===== src/rtl/idma_nd_rsp_tagger.sv =====
// idma_nd_rsp_tagger
//   Responder-side companion of the ND midend. 1D burst requests are passed
//   straight through to the backend. The opt.last flag of each accepted request
//   is stored in an in-order tag FIFO. Each backend response leaves with its
//   rsp.last set from the head of that FIFO. Errors from the intermediate
//   bursts of an ND transfer are collected and folded into that transfer's
//   final (last = 1) response. This means the one response the midend forwards
//   still reports any earlier failure.
//
// Ports
//   clk_i, rst_ni       clock, asynchronous active-low reset
//   req_i/valid/ready   1D burst request from the midend
//   be_req_o/valid/rdy  request forwarded to the backend
//   be_rsp_i/valid/rdy  backend response, one per request, in order
//   rsp_o/valid/ready   tagged response to the midend
//   outstanding_o       bursts accepted but not yet answered
//   busy_o              bursts in flight or an error pending for the transfer

package idma_nd_rsp_tagger_pkg;

  typedef struct packed {
    logic last;
  } opt_t;

  typedef struct packed {
    logic [31:0] length;
    logic [31:0] src_addr;
    logic [31:0] dst_addr;
    opt_t        opt;
  } req_t;

  typedef struct packed {
    logic        last;
    logic        error;
    logic [31:0] pld;
  } rsp_t;

endpackage

module idma_nd_rsp_tagger #(
  parameter int unsigned NumOutstanding = 8,
  parameter type idma_req_t = idma_nd_rsp_tagger_pkg::req_t,
  parameter type idma_rsp_t = idma_nd_rsp_tagger_pkg::rsp_t,
  localparam int unsigned CntW = $clog2(NumOutstanding + 1)
) (
  input  logic            clk_i,
  input  logic            rst_ni,
  input  idma_req_t       req_i,
  input  logic            req_valid_i,
  output logic            req_ready_o,
  output idma_req_t       be_req_o,
  output logic            be_req_valid_o,
  input  logic            be_req_ready_i,
  input  idma_rsp_t       be_rsp_i,
  input  logic            be_rsp_valid_i,
  output logic            be_rsp_ready_o,
  output idma_rsp_t       rsp_o,
  output logic            rsp_valid_o,
  input  logic            rsp_ready_i,
  output logic [CntW-1:0] outstanding_o,
  output logic            busy_o
);

  localparam int unsigned PtrW = (NumOutstanding > 1) ? $clog2(NumOutstanding) : 1;
  localparam int unsigned PldW = $bits(be_rsp_i.pld);

  logic [NumOutstanding-1:0] tag_q;
  logic [PtrW-1:0]           wr_ptr_q, rd_ptr_q;
  logic [CntW-1:0]           count_q;
  logic                      err_q;
  logic [PldW-1:0]           err_pld_q;

  logic full, empty, push, pop, head;

  // Pointers wrap explicitly so that a depth that is not a power of two works.
  function automatic logic [PtrW-1:0] ptr_inc(input logic [PtrW-1:0] p);
    if (p == PtrW'(NumOutstanding - 1)) return '0;
    else return p + PtrW'(1);
  endfunction

  assign full  = (count_q == CntW'(NumOutstanding));
  assign empty = (count_q == '0);
  assign head  = tag_q[rd_ptr_q];

  // A pop does not free a slot for a push in the same cycle. This keeps
  // req_ready_o off the response-path timing.
  assign be_req_o       = req_i;
  assign be_req_valid_o = req_valid_i & ~full;
  assign req_ready_o    = be_req_ready_i & ~full;
  assign push           = be_req_valid_o & be_req_ready_i;

  // There is no fall-through: a tag has to be stored before its response
  // can leave.
  assign rsp_valid_o    = be_rsp_valid_i & ~empty;
  assign be_rsp_ready_o = rsp_ready_i & ~empty;
  assign pop            = rsp_valid_o & rsp_ready_i;

  assign outstanding_o  = count_q;
  assign busy_o         = ~empty | err_q;

  // The final response of a transfer carries every earlier error. Its payload
  // is the payload of the first error seen.
  always_comb begin
    rsp_o      = be_rsp_i;
    rsp_o.last = head;
    if (head) begin
      rsp_o.error = be_rsp_i.error | err_q;
      if (err_q) rsp_o.pld = err_pld_q;
    end
  end

  always_ff @(posedge clk_i or negedge rst_ni) begin
    if (!rst_ni) begin
      tag_q     <= '0;
      wr_ptr_q  <= '0;
      rd_ptr_q  <= '0;
      count_q   <= '0;
      err_q     <= 1'b0;
      err_pld_q <= '0;
    end else begin
      if (push) begin
        tag_q[wr_ptr_q] <= req_i.opt.last;
        wr_ptr_q        <= ptr_inc(wr_ptr_q);
      end
      if (pop) rd_ptr_q <= ptr_inc(rd_ptr_q);

      if (push && !pop)      count_q <= count_q + CntW'(1);
      else if (!push && pop) count_q <= count_q - CntW'(1);

      if (pop) begin
        if (head) begin
          err_q     <= 1'b0;
          err_pld_q <= '0;
        end else if (be_rsp_i.error && !err_q) begin
          err_q     <= 1'b1;
          err_pld_q <= be_rsp_i.pld;
        end
      end
    end
  end

  // A backend response with no request outstanding has no tag to pair with.
  a_no_orphan_rsp : assert property (@(posedge clk_i) disable iff (!rst_ni)
                                     !(be_rsp_valid_i && empty));

endmodule

===== config.mk =====
export PLATFORM = ihp-sg13g2
export DESIGN_NAME = idma_nd_rsp_tagger
export DESIGN_NICKNAME = d
export VERILOG_FILES = /design/src/rtl/idma_nd_rsp_tagger.sv
export SDC_FILE = /design/constraint.sdc
export NUM_CORES = 1
export LEC_CHECK = 0
export ABC_AREA = 1
export BUFFER_PORTS_ARGS = -buffer_cell sg13g2_buf_2
export CAP_MARGIN = 20
export CORE_UTILIZATION = 38
export CTS_CLUSTER_DIAMETER = 100
export DETAILED_ROUTE_END_ITERATION = 12
export GPL_TIMING_DRIVEN = 0
export PLACE_DENSITY = 0.79
export SLEW_MARGIN = 15
export SYNTH_ARGS = -nofsm -noshare
export SYNTH_HDL_FRONTEND = slang
export SYNTH_SLANG_ARGS = --single-unit

===== constraint.sdc =====
create_clock -name clk_i -period 1.4 [get_ports clk_i]
set_clock_uncertainty 0.2 [all_clocks]
set_input_delay 0.14 -clock clk_i [delete_from_list [all_inputs] [get_ports clk_i]]
set_output_delay 0.14 -clock clk_i [all_outputs]
set_load 0.05 [all_outputs]

===== ihp-sg13g2_excerpts/config.mk =====
# From ihp-sg13g2/config.mk (excerpt)
# A value set with ?= is a default, which the design's own settings replace.
export DONT_USE_CELLS += \
sg13g2_lgcp_1 \
sg13g2_sighold \
sg13g2_slgcp_1 \
sg13g2_dfrbp_2
export MIN_ROUTING_LAYER    ?= Metal2
export MAX_ROUTING_LAYER    ?= Metal5

===== ihp-sg13g2_excerpts/tech.lef =====
# From ihp-sg13g2/lef/sg13g2_tech.lef (excerpt)
LAYER Metal2
  TYPE ROUTING ;
  DIRECTION VERTICAL ;
  PITCH 0.48 ;
  WIDTH 0.20 ;
END Metal2
LAYER Metal3
  TYPE ROUTING ;
  DIRECTION HORIZONTAL ;
  PITCH 0.42 ;
  WIDTH 0.20 ;
END Metal3
LAYER Metal4
  TYPE ROUTING ;
  DIRECTION VERTICAL ;
  PITCH 0.48 ;
  WIDTH 0.20 ;
END Metal4
LAYER Metal5
  TYPE ROUTING ;
  DIRECTION HORIZONTAL ;
  PITCH 0.42 ;
  WIDTH 0.20 ;
END Metal5
# From ihp-sg13g2/lef/sg13g2_stdcell.lef (excerpt)
SITE CoreSite
  CLASS CORE ;
  SIZE 0.48 BY 3.78 ;
END CoreSite

===== ihp-sg13g2_excerpts/setRC.tcl =====
# From ihp-sg13g2/setRC.tcl (excerpt)
# Resistance in kohm and capacitance in pF, per um of wire. Final timing uses extracted values instead.
set_layer_rc -layer Metal2 -resistance 2.53519E-03 -capacitance 1.69121E-04
set_layer_rc -layer Metal3 -resistance 1.54329E-03 -capacitance 1.82832E-04
set_layer_rc -layer Metal4 -resistance 6.31424E-04 -capacitance 1.66454E-04
set_layer_rc -layer Metal5 -resistance 6.84051E-04 -capacitance 8.57431E-05
set_wire_rc -signal -resistance 2.07259E-03 -capacitance 1.73072E-04
set_wire_rc -clock -resistance 2.48603E-03 -capacitance 1.44812E-04

===== ihp-sg13g2_excerpts/cells.lib =====
/* Parts of the Liberty data used for synthesis and timing (excerpt, values as in the source). It
   holds, for a selection of cell families, the type with the most instances after synthesis of run
   1. It also covers part of the worst setup path after synthesis of run 1. Delay tables are given
   for some arcs of that path. The other tables are samples, cut to their first index points. Other
   cells, attributes and tables are omitted. */
/* ihp-sg13g2/lib/sg13g2_stdcell_typ_1p20V_25C.lib */
library (sg13g2_stdcell_typ_1p20V_25C) {
  delay_model : table_lookup;
  capacitive_load_unit (1,pf);
  leakage_power_unit : "1pW";
  time_unit : "1ns";
  voltage_unit : "1V";
  nom_temperature : 25;
  nom_voltage : 1.2;
  operating_conditions (sg13g2_stdcell_typ_1p20V_25C) {
    process : 1;
    temperature : 25;
    voltage : 1.2;
  }
  lu_table_template (TIMING_DELAY_7x7ds1) {
    variable_1 : input_net_transition;
    variable_2 : total_output_net_capacitance;
  }
  power_lut_template (passive_POWER_7x1ds1) {
    variable_1 : input_transition_time;
  }
  cell (sg13g2_buf_1) {
    area : 7.2576;
    cell_leakage_power : 110.317;
    pin (X) {
      direction : "output";
      function : "A";
    }
    pin (A) {
      direction : "input";
      capacitance : 0.00226339;
    }
  }
  cell (sg13g2_dfrbpq_1) {
    area : 48.9888;
    cell_leakage_power : 510.516;
    pin (Q) {
      direction : "output";
      function : "IQ";
    }
    pin (CLK) {
      direction : "input";
      capacitance : 0.00276968;
      internal_power () {
        rise_power (passive_POWER_7x1ds1) {
          index_1 ("0.0186, 0.0966");
          values ( \
            "0.0110468, 0.0106605" \
          );
        }
      }
    }
    pin (D) {
      direction : "input";
      capacitance : 0.00141962;
    }
    pin (RESET_B) {
      direction : "input";
      capacitance : 0.00508666;
    }
    ff (IQ,IQN) {
      clear : "RESET_B'";
      clocked_on : "CLK";
      next_state : "D";
    }
  }
  cell (sg13g2_inv_1) {
    area : 5.4432;
    cell_leakage_power : 63.0032;
    pin (Y) {
      direction : "output";
      function : "!(A)";
    }
    pin (A) {
      direction : "input";
      capacitance : 0.00286745;
    }
  }
  cell (sg13g2_inv_2) {
    area : 7.2576;
    pin (Y) {
      direction : "output";
      function : "!(A)";
      timing () {
        related_pin : "A";
        timing_sense : negative_unate;
        timing_type : combinational;
        cell_fall (TIMING_DELAY_7x7ds1) {
          index_1 ("0.0186, 0.0966, 0.174, 0.3294, 0.6408, 1.263, 2.5074");
          index_2 ("0.001, 0.0468, 0.078, 0.1296, 0.216, 0.36, 0.6");
          values ( \
            "0.0173028, 0.0716669, 0.106156, 0.163123, 0.258475, 0.417396, 0.68226", \
            "0.0342181, 0.117249, 0.15504, 0.213225, 0.308645, 0.46743, 0.732307", \
            "0.0429622, 0.15119, 0.195612, 0.259395, 0.357625, 0.516723, 0.781222", \
            "0.0539328, 0.201876, 0.259013, 0.336465, 0.4471, 0.613105, 0.878538", \
            "0.0687964, 0.27678, 0.354385, 0.456963, 0.594909, 0.787725, 1.07158", \
            "0.0883517, 0.380479, 0.491683, 0.632519, 0.819937, 1.06572, 1.40555", \
            "0.113438, 0.515765, 0.676644, 0.88139, 1.14059, 1.48104, 1.92428" \
          );
        }
      }
    }
    pin (A) {
      direction : "input";
      capacitance : 0.00567488;
    }
  }
  cell (sg13g2_nand2_1) {
    area : 7.2576;
    cell_leakage_power : 81.2456;
    pin (Y) {
      direction : "output";
      function : "!(A*B)";
      timing () {
        related_pin : "A";
        timing_sense : negative_unate;
        timing_type : combinational;
        cell_fall (TIMING_DELAY_7x7ds1) {
          index_1 ("0.0186, 0.0966, 0.174, 0.3294, 0.6408, 1.263, 2.5074");
          index_2 ("0.001, 0.0234, 0.039, 0.0648, 0.108, 0.18, 0.3");
          values ( \
            "0.0301493, 0.124142, 0.187883, 0.29313, 0.469409, 0.762919, 1.25192", \
            "0.0529312, 0.165599, 0.230177, 0.335584, 0.511926, 0.805905, 1.2946", \
            "0.0657727, 0.201198, 0.27019, 0.377409, 0.55381, 0.84744, 1.33675", \
            "0.083334, 0.257155, 0.338092, 0.455491, 0.636576, 0.930417, 1.41947", \
            "0.108238, 0.339725, 0.442995, 0.58445, 0.789091, 1.09727, 1.58804", \
            "0.142924, 0.458353, 0.594399, 0.778627, 1.03151, 1.38982, 1.91688", \
            "0.191579, 0.617376, 0.80621, 1.05328, 1.38733, 1.84044, 2.47157" \
          );
        }
      }
    }
    pin (A) {
      direction : "input";
      capacitance : 0.00288593;
    }
    pin (B) {
      direction : "input";
      capacitance : 0.00297812;
    }
  }
}

After elaboration in Yosys (flattened, before gate mapping)
Index checks and enable logic that the tools add are counted.
W data, S select, Z words.
- add/sub/neg operators: 4
- magnitude comparators: 3
- equal/unequal tests: 3
- mux-type cells: 15
- bitwise operators: 10
- reductions and logical operators: 11
- operator list (cell ; number):
    $mux W32 ; 3
    $mux W33 ; 1
    $bwmux W8 ; 1
    $lt A3 B4 Y1 const B ; 2
    $mux W4 ; 2
    $add A3 B1 Y3 const B ; 2
    $and A1 B1 Y1 ; 6
    $eq A3 B3 Y1 const B ; 2
    $mux W3 ; 2
    $add A4 B1 Y4 const B ; 1
    $eq A4 B4 Y1 const B ; 1
    $logic_and A1 B1 Y1 ; 4
    $logic_not A4 Y1 ; 1
    $mux W1 ; 4
    $reduce_bool A2 Y1 ; 2
    $sub A4 B1 Y4 const B ; 1
    $bmux W1 S3 ; 1
    $demux W1 S3 ; 1
    $ge A3 B1 Y1 const B ; 1
    $logic_not A1 Y1 ; 3
    $not A1 Y1 ; 2
    $or A1 B1 Y1 ; 2
    $reduce_and A2 Y1 ; 1
- flip-flop bits (word level): 51
- input bits: 137
- output and inout port bits: 140

Depth between registers and ports, before layout
Gate-level depths: netlist of run 1.
- depth in word-level cells: 8
- mapped depth: 11

Worst setup path after synthesis of run 1
Ideal clock, no wire load.
- path type: register to output
- start: reg rd_ptr_q[0]
- end: out rsp_o[10] (netlist bit)
- arrival: 1.214 ns
- data required time: 1.060 ns
- slack: -0.154 ns
- stages on the path, launching flop included: 11
- path buffers: 2
- cell sequence: dfrbpq_1 inv_2 nand2b_1 nand3_1 nand4_1 nand2_1 inv_1 nand2_1 buf_2 buf_2 a21oi_1
- RTL lines (item ; RTL line ; text):
    start, declared ; 68 ; logic [PtrW-1:0] wr_ptr_q, rd_ptr_q;
    start signal, assigned ; 125 ; if (pop) rd_ptr_q <= ptr_inc(rd_ptr_q);
    end, declared ; 57 ; output idma_rsp_t rsp_o,

Cells and area after synthesis of run 1, for the excerpt's cell types
- instances and area (cell type ; number ; area (um2)):
    buf_1 ; 103 ; 747.5
    nand2_1 ; 56 ; 406.4
    dfrbpq_1 ; 51 ; 2498.4
    inv_1 ; 50 ; 272.2
    inv_2 ; 2 ; 14.5
    other types (14) ; 169 ; 1540.4
    total ; 431 ; 5479.5

Worst setup path after synthesis of run 1, arc by arc
Ideal clock, no wire load.
- path type: register to output
- launch clock arrival: 0.0000 ns
- arcs (cell type ; timing arc ; edges ; input transition (ns) ; fanout ; output load (pF) ; cell delay (ns) ; output arrival (ns)):
    dfrbpq_1 ; CLK->Q ; rise->rise ; 0.0000 ; 7 ; 0.0266 ; 0.2215 ; 0.2215
    inv_2 ; A->Y ; rise->fall ; 0.1161 ; 4 ; 0.0115 ; 0.0569 ; 0.2784
    nand2b_1 ; B->Y ; fall->rise ; 0.0399 ; 1 ; 0.0029 ; 0.0392 ; 0.3176
    nand3_1 ; A->Y ; rise->fall ; 0.0307 ; 1 ; 0.0028 ; 0.0592 ; 0.3768
    nand4_1 ; A->Y ; fall->rise ; 0.0508 ; 1 ; 0.0031 ; 0.0443 ; 0.4212
    nand2_1 ; B->Y ; rise->fall ; 0.0458 ; 3 ; 0.0142 ; 0.1009 ; 0.5220
    inv_1 ; A->Y ; fall->rise ; 0.0932 ; 2 ; 0.0052 ; 0.0553 ; 0.5773
    nand2_1 ; A->Y ; rise->fall ; 0.0440 ; 2 ; 0.0048 ; 0.0546 ; 0.6319
    buf_2 ; A->X ; fall->fall ; 0.0441 ; 10 ; 0.0271 ; 0.1082 ; 0.7401
    buf_2 ; A->X ; fall->fall ; 0.0540 ; 10 ; 0.0300 ; 0.1169 ; 0.8570
    a21oi_1 ; A2->Y ; fall->rise ; 0.0584 ; 1 ; 0.0500 ; 0.3575 ; 1.2145
- arrival: 1.2145 ns
- data required time: 1.0600 ns
- slack: -0.1545 ns

==> impl_results.md, run 1 <==
- Skew-Pair Late Insertion Delay: 0.23 ns
- Post-synthesis cell area: 5480 µm²
- Max Root-Sink Buffers: 2
- Initial DRC Count: 255
- Placer Congestion: 0.705
- CP arrival: 1.51 ns
- Detail Route Metal4 WL: 1260 µm
- Crit Path Class: reg2out
- Rel. slew slack: 89.3%
- Core ar.: 14,000 µm²
- Most used cell, CP: buf_16
- Site row count: 31
- Metal3 track demand over resource: 14.7%
- Max cap viols: 0
- Antenna Violating Nets Remaining: 0
- Routed Metal3 length: 8050 µm
- Layout area overhead: 79.8%
- Sequential element share of the synthesized area: 45.6%
- Hpwl dp: 14,200 µm
- Final instance area: 9850 µm²
- Metal4 Usage GRT: 0.305%
- # diodes: 0
- IO buf count: 179
- Starting density of the core: 39.1%
- Hold depth: 3
- Worst Path Max Fanout: 8
- Startpoint types: register
- IO Count: 277
- # DRC: 0
- DIE WIDTH: 155 µm
- DIE AREA: 24,000 µm²
- # nets final: 847
- Vias per Instance: 5.27
- Min Tclk post-route: 1.85 ns
- Busiest grt layer: Metal2
- Tightest Hold Check Type: in2reg
- Most frequent cells in the layout: buf_2 (151), buf_1 (130), inv_1 (52), buf_8 (48)
- Worst setup margin: -0.451 ns
- Peak Freq: 540 MHz
- CP bufs+invs: 7
- Via count: 3,769
- Failing checks: setup timing
- Xor and xnor area share after synthesis: 2.38%
- Pwr Density: 1050 nW/µm²
- Period utilisation layout: 132%
- Metal2 usage: 27.5%
- Multiplexer share of the synthesized area: 0%
- First-pass GRT wire length: 27,400 µm
- Drt total wl: 21,200 µm
- Placed cell areas: 7460 µm²
- CP max-delay cell: dfrbpq_2
- # Taps: 0
- Peak VDD IR: 12.0 mV
- Die Span Y: 155 µm
- Status: finished with violations
- Commonest non-fill, non-tap cell in the layout: buf_2
- Yosys warns: 1
- Clock buffer count from CTS: 9
- Overall global routing resource usage: 10.2%
- Wire per inst: 29.6 µm
- Leakage: 378 nW
- Worst path required time: 1.06 ns
- Reg2reg path depth: 12
- Syn avg cell area: 12.7 µm²
- Initial antenna violation count: 0
- Max-fanout violation count: 0
- Endpoints failing setup: 66
- Largest net degree at the start of global routing: 9
- Reg clk slew, reported paths: 0.05 ns
- TritonRoute pass-1 iters: 5
- Synth cell types: 19
- Cell family with most CP delay: buffers and inverters
- WL Metal2: 11,900 µm
- Final Max Tran Viols: 0
- Hold Vio Cnt, Final: 0
- Clk sinks: 51
- Number of global-route vias before repair: 3,556
- Critical Path Sink Type: output pin
- Largest family of logic cells by synthesized area: buffers and inverters
- #FFs+latches synth: 51
- Layout cell share with drive strength beyond 1: 43.4%
- Root buffer cell: buf_4
- Hold WS: 0.0218 ns
- RSZ-0062 raised after global routing: yes
- CTS tree: done
- Total gr overflow: 0
- Cells after synthesis: 431
- # H-tree levels: 3
- Compound-gate portion of the synthesized area: 13.3%
- Simple-gate share of the synthesized area: 18.5%
- Critical path, cell by cell: buf_1 -> nand3_1 -> nand4_1 -> nand2_2 -> inv_2 -> nand2_2 -> buf_8 -> buf_16 -> buf_16 -> buf_16 -> nor2_1 -> a21oi_2 -> buf_8
- CP max stage delay: 0.23 ns
- Syn_nets: 568
- Worst Tran Pin Value: 0.268 ns
- Critical Path Stages: 13
==> synth_stat cells <==
library cell | number | share of area [%]
a21oi_1 | 32 | 5.3
a21oi_2 | 2 | 0.53
and2_1 | 1 | 0.17
buf_1 | 103 | 14
buf_2 | 8 | 1.3
dfrbpq_1 | 51 | 46
inv_1 | 50 | 5.0
inv_2 | 2 | 0.26
nand2_1 | 56 | 7.4
nand2_2 | 3 | 0.60
nand2b_1 | 4 | 0.66
nand3_1 | 13 | 2.2
nand3b_1 | 1 | 0.23
nand4_1 | 4 | 0.79
nor2_1 | 41 | 5.4
nor2_2 | 3 | 0.60
nor2b_1 | 3 | 0.50
o21ai_1 | 45 | 7.5
xnor2_1 | 9 | 2.4
==> per-stage QoR <==
step | TNS [ns] | cells | setup WS (ns) | utilization, % | total power, mW
after CTS | -13.96 | 691 | -0.365 | 65.1 | 9.38
after detailed placement | -22.94 | 631 | -0.634 | 53.2 | 7.14
after global routing | -24.56 | 715 | -0.581 | 70.3 | 10.8
final | -16.82 | 715 | -0.451 | 70.3 | 10.4
after floorplan | -0.516 | 431 | -0.0478 | - | 5.94
after global placement | -7.41 | 610 | -0.162 | 52.1 | 6.95
==> worst paths after layout <==
check | from | end | slack [ns]
max reg2reg | rd_ptr_q[0] | err_pld_q[3] | -0.20
max in group asynchronous | rst_ni | err_pld_q[23] | 0.33
min in group asynchronous | rst_ni | err_pld_q[8] | 0.06
max | rd_ptr_q[0] | rsp_o[19] | -0.45
min | req_i[0] | tag_q[4] | 0.02
min reg2reg | tag_q[7] | tag_q[7] | 0.10
==> flip-flops by register name, indices dropped and copies added, names as in the netlist <==
register and count:
wr_ptr_q 3, outstanding_o 4, err_pld_q 32, tag_q 8, rd_ptr_q 3, err_q 1
==> report_power, final <==
part	total, mW	switching (mW)	internal (mW)
registers	3.10	0.287	2.82
logic	6.64	3.49	3.15
clock network	0.623	0.358	0.265
==> layout make-up <==
cell class / count / area [µm²]
fillers: 589 / 4150
repair buffers: 268 / 3650
flip-flops and latches: 51 / 2510
multi-input cells: 217 / 2160
plain buffers: 111 / 1060
inverters: 52 / 299
clock buffers: 11 / 145
clock inverters: 5 / 27.2
==> cell families (layout without fill, tap and decap cells) <==
| family | after synthesis | in the layout |
|---|---|---|
| compound gates | 79 | 79 |
| xor+xnor | 9 | 9 |
| buf+inv | 163 | 447 |
| flops | 51 | 51 |
| simple gates | 129 | 129 |
==> per-layer routing <==
layer	share of wire, %	up-vias
Metal5	0.090	-
Metal4	5.9	2
Metal3	38	168
Metal2	56	1741
Metal1	-	1858
==> tightest hold or removal path, cell delays in order <==
cell	delay, ns
buf_2	0.06
inv_1	0.13
o21ai_1	0.09
==> what timing repair did <==
action | in CTS | in global routing
pin swaps | 15 | 26
endpoints found under the setup margin | 71 | 80
resized for setup | 129 | 62
setup buffers | 14 | 24
cloned | 0 | 0
hold buffers | 33 | 0
hold endpoints to repair | 33 | 0
(Power assumes the default switching activity.)
==> run 2: changes to the inputs <==
SKIP_LAST_GASP = 1   (was default)
==> impl_results.md, run 2 (same netlist as run 1, synthesis figures left out) <==
- Hold Vio Cnt, Final: 0 (unchanged)
- # H-tree levels: 3 (unchanged)
- Dpl cells: 631 (unchanged)
- CP max-delay cell: dfrbpq_2 (unchanged)
- WL Metal2: 11,700 µm (was 11,900 µm)
- Detail Route Metal4 WL: 994 µm (was 1260 µm)
- Failing checks: setup timing (unchanged)
- Root buffer cell: buf_4 (unchanged)
- Comb pwr share: 63.9% (was 64.0%)
- Max Root-Sink Buffers: 2 (unchanged)
- Max reg flops: 32 (unchanged)
- Clock power frac: 5.9% (was 6.0%)
- IO buf count: 179 (unchanged)
- Rel. slew slack: 89.7% (was 89.3%)
- Hpwl dp: 14,200 µm (unchanged)
- Number of global-route vias before repair: 3,554 (was 3,556)
- Placer Congestion: 0.705 (unchanged)
- Reg clk slew, reported paths: 0.05 ns (about the same)
- Pwr Density: 1050 nW/µm² (about the same)
- Starting density of the core: 39.1% (unchanged)
- Leakage: 379 nW (was 378 nW)
- Tightest Hold Check Type: in2reg (unchanged)
- Switch share: 39.7% (was 39.9%)
- Largest net degree at the start of global routing: 9 (unchanged)
- # nets final: 847 (unchanged)
- Initial DRC Count: 220 (was 255)
- Max cap viols: 0 (unchanged)
- Most used cell, CP: buf_16 (unchanged)
- Register name with the most flops: err_pld_q (unchanged)
- Wire per inst: 29.2 µm (was 29.6 µm)
- Seq pwr share: 30.1% (was 30.0%)
- # fillers: 588 (was 589)
- Die Span Y: 155 µm (unchanged)
- Reg-to-Reg Start: rd_ptr_q[0] (unchanged)
- # diodes: 0 (unchanged)
- Layout cell share with drive strength beyond 1: 43.2% (was 43.4%)
- Status: finished with violations (unchanged)
- DIE WIDTH: 155 µm (unchanged)
- Critical Path Sink Type: output pin (unchanged)
- Overall global routing resource usage: 10.2% (unchanged)
- CP arrival: 1.52 ns (was 1.51 ns)
- Final instance area: 9830 µm² (was 9850 µm²)
- Total gr overflow: 0 (unchanged)
- Vias per Instance: 5.21 (was 5.27)
- Reg-to-Reg End: err_pld_q[20] (was err_pld_q[3])
- CTS tree: done (unchanged)
- Startpoint types: register (unchanged)
- Register area: 2510 µm² (unchanged)
- Multi-input logic area: 2170 µm² (was 2160 µm²)
- Peak Freq: 537 MHz (was 540 MHz)
- Reg2reg path depth: 12 (unchanged)
- Pint: 6.21 mW (was 6.23 mW)
- IO Count: 277 (unchanged)
- RSZ-0062 raised after global routing: yes (unchanged)
- Endpoints failing setup: 66 (unchanged)
- Skew-Pair Late Insertion Delay: 0.24 ns (was 0.23 ns)
- Worst Tran Pin Value: 0.257 ns (was 0.268 ns)
- Hold WS: 0.0171 ns (was 0.0218 ns)
- Placed cell areas: 7460 µm² (unchanged)
- Min Tclk post-route: 1.86 ns (was 1.85 ns)
- Switching power: 4.09 mW (was 4.14 mW)
- Crit Path Class: reg2out (unchanged)
- Non-filler cells, final: 715 (unchanged)
- TritonRoute pass-1 iters: 4 (was 5)
- Site row count: 31 (unchanged)
- Antenna Violating Nets Remaining: 0 (unchanged)
- Period utilisation layout: 133% (was 132%)
- Critical path, cell by cell: buf_1 -> nand3_1 -> nand4_1 -> nand2_2 -> inv_2 -> nand2_2 -> buf_8 -> buf_16 -> buf_16 -> buf_16 -> nor2_1 -> a21oi_2 -> buf_8 (unchanged)
- Worst path required time: 1.06 ns (about the same)
- Core ar.: 14,000 µm² (unchanged)
- Worst Setup SP: rd_ptr_q[0] (unchanged)
- Internal reg-to-reg setup slack: -0.23 ns (was -0.20 ns)
- Routed Metal3 length: 8180 µm (was 8050 µm)
- Place WS: -0.634 ns (unchanged)
- Via count: 3,728 (was 3,769)
- Layout area overhead: 79.3% (was 79.8%)
- CP max stage delay: 0.23 ns (about the same)
- Max-fanout violation count: 0 (unchanged)
- Worst setup margin: -0.461 ns (was -0.451 ns)
- Clk sinks: 51 (unchanged)
- Peak VDD IR: 13.5 mV (was 12.0 mV)
- Drt total wl: 20,900 µm (was 21,200 µm)
- Most frequent cells in the layout: buf_2 (149), buf_1 (133), inv_1 (52), buf_8 (49) (was buf_2 (151), buf_1 (130), inv_1 (52), buf_8 (48))
- Setup crit end: rsp_o[19] (unchanged)
- Commonest non-fill, non-tap cell in the layout: buf_2 (unchanged)
- Initial antenna violation count: 0 (unchanged)
- DIE AREA: 24,000 µm² (unchanged)
- # DRC: 0 (unchanged)
- First-pass GRT wire length: 27,400 µm (unchanged)
- # Taps: 0 (unchanged)
- Worst Path Max Fanout: 8 (unchanged)
- Clock buffer count from CTS: 9 (unchanged)
- Final Max Tran Viols: 0 (unchanged)
[run 2: cell type report]
cell class	count	share of cell area, %
repair buffers	268	36.8
inverters	52	3.05
plain buffers	111	10.8
clock buffers	11	1.48
flip-flops and latches	51	25.5
clock inverters	5	0.277
multi-input cells	217	22.1
[run 2: how the worst min path moves through the flow]
stage | from | to | slack [ns] | cells after the start
2_1_floorplan | rst_ni | err_pld_q[0] | 0.04 | 0
3_3_place_gp | err_pld_q[20] | err_pld_q[20] | 0.08 | 2
3_5_place_dp | err_pld_q[27] | err_pld_q[27] | 0.08 | 2
4_1_cts | be_req_ready_i | wr_ptr_q[1] | 0.01 | 5
5_1_grt | req_i[0] | tag_q[3] | 0.02 | 3
6_report | req_i[0] | tag_q[5] | 0.02 | 3
[run 2: repair_timing]
item,CTS,global route
hold buffers,33,0
endpoints found under the hold margin,33,0
setup buffers,14,24
setup endpoints to repair,71,80
gates resized for setup,129,61
pin swaps,13,27
[run 2: routing by layer]
metal	global-route usage [%]	vias up	part of all wire, %
Metal4	0.305	0	4.8
Metal5	0	-	0
Metal2	27.5	1723	56
Metal1	-	1857	-
Metal3	14.7	148	39
[run 2: power groups by stage]
stage | Clock [mW] | Combinational, mW | Sequential [mW]
5_1_grt | 0.676 | 6.88 | 3.14
4_1_cts | 0.601 | 5.69 | 3.09
2_1_floorplan | 0 | 2.82 | 3.13
3_3_place_gp | 0 | 3.87 | 3.08
6_report | 0.608 | 6.59 | 3.10
3_5_place_dp | 0 | 4.04 | 3.10
[run 2: per-stage QoR]
stage	TNS [ns]	total power, mW	utilization [%]
finish	-17.54	10.3	70.2
global route	-24.30	10.7	70.2
CTS	-14.03	9.38	65.1
detailed placement	-22.94	7.14	53.2
global placement	-7.41	6.95	52.1
floorplan	-0.516	5.94	-
[run 2: critical path: cells and delay by family, from the launching register on]
kind                   cells  cell delay [ns]
buffers and inverters      7             0.56
AND/OR/NAND/NOR            5             0.40
flip-flops                 1             0.23
AO/OA/AOI/OAI              1             0.07
==> run 3: changes to the inputs <==
ABC_AREA = default   (was 1)
CORE_UTILIZATION = 39   (was 38)
PLACE_DENSITY = 0.78   (was 0.79)
==> impl_results.md, run 3 <==
- Status: finished with violations (unchanged)
- Failing checks: setup timing (unchanged)
- Skew-Pair Late Insertion Delay: 0.24 ns (about the same)
- #FFs+latches synth: 51 (unchanged)
- Cells after synthesis: 387 (was 431)
- Sequential element share of the synthesized area: 41.1% (was 45.6%)
- # DRC: 0 (unchanged)
- # nets final: 803 (was 847)
- Top cell type's share of synthesized area: 41.1% (was 45.6%)
- Core ar.: 15,000 µm² (was 14,000 µm²)
- Clock buffer count from CTS: 9 (unchanged)
- Pint: 6.32 mW (was 6.21 mW)
- Min Tclk post-route: 1.86 ns (about the same)
- Endpoints failing setup: 69 (was 66)
- Worst path required time: 1.06 ns (about the same)
- Initial antenna violation count: 0 (unchanged)
- Drt total wl: 20,200 µm (was 20,900 µm)
- DIE AREA: 25,500 µm² (was 24,000 µm²)
- Syn avg cell area: 15.7 µm² (was 12.7 µm²)
- Area leader, netlist: dfrbpq_1 (unchanged)
- Clock power frac: 6.1% (was 5.9%)
- Max Root-Sink Buffers: 2 (unchanged)
- IO buf count: 179 (unchanged)
- Placer Congestion: 0.692 (was 0.705)
- Place WS: -0.687 ns (was -0.634 ns)
- Metal2 usage: 28.2% (was 27.5%)
- Syn_nets: 524 (was 568)
- TritonRoute pass-1 iters: 4 (unchanged)
- Hold WS: 0.0688 ns (was 0.0171 ns)
- First-pass GRT wire length: 29,500 µm (was 27,400 µm)
- Worst Tran Pin Value: 0.248 ns (was 0.257 ns)
- Layout area overhead: 59.7% (was 79.3%)
- RSZ-0062 raised after global routing: yes (unchanged)
- Root buffer cell: buf_4 (unchanged)
- Starting density of the core: 40.4% (was 39.1%)
- Ranking of synthesized cells by area: dfrbpq_1 (41%), buf_1 (13%), mux2_1 (13%) (was dfrbpq_1 (46%), buf_1 (14%), o21ai_1 (7.5%))
- # diodes: 0 (unchanged)
- Metal4 Usage GRT: 0% (was 0.305%)
- Hpwl dp: 15,500 µm (was 14,200 µm)
- Layout cell share with drive strength beyond 1: 38.3% (was 43.2%)
- # Taps: 0 (unchanged)
- Yosys warns: 1 (unchanged)
- Metal3 track demand over resource: 14.5% (was 14.7%)
- Busiest grt layer: Metal2 (unchanged)
- Overall global routing resource usage: 10.3% (was 10.2%)
- Reg clk slew, reported paths: 0.06 ns (was 0.05 ns)
- Number of global-route vias before repair: 3,807 (was 3,554)
- DIE WIDTH: 160 µm (was 155 µm)
- Leakage: 427 nW (was 379 nW)
- Peak Freq: 537 MHz (about the same)
- Wire per inst: 30.2 µm (was 29.2 µm)
- Period utilisation layout: 133% (about the same)
- Hold Vio Cnt, Final: 0 (unchanged)
- Total gr overflow: 0 (unchanged)
- Startpoint types: register (unchanged)
- Synth top cells by count: buf_1 (110), dfrbpq_1 (51), mux2_1 (44), nand4_1 (40), nor2_1 (35) (was buf_1 (103), nand2_1 (56), dfrbpq_1 (51), inv_1 (50), o21ai_1 (45))
- CTS tree: done (unchanged)
- Non-filler cells, final: 671 (was 715)
- Commonest non-fill, non-tap cell in the layout: buf_1 (was buf_2)
- Pwr Density: 1020 nW/µm² (was 1050 nW/µm²)
- Comb pwr share: 62.6% (was 63.9%)
- Antenna Violating Nets Remaining: 0 (unchanged)
- Largest net degree at the start of global routing: 9 (unchanged)
- Post-synthesis cell area: 6080 µm² (was 5480 µm²)
- Switch share: 36.5% (was 39.7%)
- Vias per Instance: 5.50 (was 5.21)
- Ys flop type: dfrbpq_1 (unchanged)
- Switching power: 3.62 mW (was 4.09 mW)
- Dpl cells: 601 (was 631)
- Most frequent cells in the layout: buf_1 (154), buf_2 (148), buf_8 (47), dfrbpq_1 (46), nand4_1 (40) (was buf_2 (149), buf_1 (133), inv_1 (52), buf_8 (49))
- Seq pwr share: 31.3% (was 30.1%)
- Via count: 3,689 (was 3,728)
- Worst Path Max Fanout: 8 (unchanged)
- Peak VDD IR: 14.3 mV (was 13.5 mV)
- # H-tree levels: 3 (unchanged)
- IO Count: 277 (unchanged)
- Worst setup margin: -0.463 ns (was -0.461 ns)
- Max-fanout violation count: 0 (unchanged)
- Register name with the most flops: err_pld_q (unchanged)
- Rel. slew slack: 90.1% (was 89.7%)
- Tightest Hold Check Type: in2async (was in2reg)
- Clk sinks: 51 (unchanged)
- Max cap viols: 0 (unchanged)
- Final Max Tran Viols: 0 (unchanged)
- Synth cell types: 28 (was 19)
- Max reg flops: 32 (unchanged)
- Top-count cell post-synth: buf_1 (unchanged)
- Critical Path Sink Type: output pin (unchanged)
- CP arrival: 1.52 ns (about the same)
- Initial DRC Count: 221 (was 220)
- Crit Path Class: reg2out (unchanged)
- Site row count: 32 (was 31)
- Die Span Y: 160 µm (was 155 µm)
- Total negative setup slack: -27.46 ns (was -17.54 ns)
[run 3: changes by cell type in the layout (fill, tap and decap cells not counted), sizes merged, moves of 30 or more]
| cell | delta |
|---|---|
| o21ai | -39 |
| a21o | +33 |
| inv | -47 |
| a21oi | -30 |
| mux2 | +44 |
| nand4 | +36 |
| nand2 | -51 |
[run 3: repair_timing]
item / in CTS / in global routing
hold buffers: 34 / 0
pin swaps: 4 / 5
cloned: 0 / 0
setup endpoints to repair: 83 / 77
endpoints found under the hold margin: 34 / 0
gates resized for setup: 104 / 17
setup buffers: 16 / 12
[run 3: power by group through the flow]
| stage | Combinational [mW] | Sequential [mW] | Clock, mW |
|---|---|---|---|
| 6_report | 6.23 | 3.11 | 0.605 |
| 5_1_grt | 6.53 | 3.16 | 0.664 |
| 2_1_floorplan | 3.35 | 3.12 | 0 |
| 4_1_cts | 6.04 | 3.07 | 0.604 |
| 3_5_place_dp | 4.67 | 3.10 | 0 |
| 3_3_place_gp | 4.42 | 3.10 | 0 |
[run 3: worst max-delay path: stages, from the launching register on]
cell,delay [ns]
dfrbpq_2,0.24
mux2_1,0.19
mux4_1,0.22
buf_8,0.09
nand2_2,0.07
buf_8,0.10
buf_16,0.08
mux2_2,0.19
buf_8,0.10
[run 3: path summary, 6_finish.rpt]
path	cells after the start	endpoint	startpoint	slack, ns
min	2	tag_q[3]	rst_ni	0.07
min in group clk_i	6	err_pld_q[19]	be_rsp_valid_i	0.09
max in group asynchronous	4	err_pld_q[29]	rst_ni	0.34
max	8	rsp_o[21]	rd_ptr_q[0]	-0.46
max reg2reg	9	err_pld_q[9]	rd_ptr_q[0]	-0.45
min reg2reg	1	rd_ptr_q[2]	rd_ptr_q[2]	0.11
[run 3: final cells by class]
| cell class | count | area [µm²] |
|---|---|---|
| multi-input cells | 205 | 2550 |
| flip-flops and latches | 51 | 2510 |
| fillers | 746 | 5330 |
| inverters | 5 | 27.2 |
| repair buffers | 274 | 3440 |
| plain buffers | 120 | 1010 |
| clock inverters | 5 | 27.2 |
| clock buffers | 11 | 145 |
[run 3: metal layers]
layer	up-vias	wire, µm
Metal5	-	31
Metal3	107	7930
Metal2	1736	11400
Metal1	1844	-
Metal4	2	886
[run 3: kinds of logic after synthesis]
logic type                share of synthesized area [%]
AOI/OAI and AO/OA                                  8.87
DFF                                                41.1
muxes                                              13.8
xor gates and xnor gates                           1.91
and+or+nand+nor                                    16.2
buffers and inverters                              18.2
[run 3: stage by stage]
step | instance area [µm²] | utilization, % | total power [mW]
floorplan | 6170 | - | 6.47
global placement | 7800 | 51.9 | 7.52
detailed placement | 8050 | 53.5 | 7.77
CTS | 9580 | 63.7 | 9.72
global route | 9710 | 64.6 | 10.3
finish | 9710 | 64.6 | 9.94
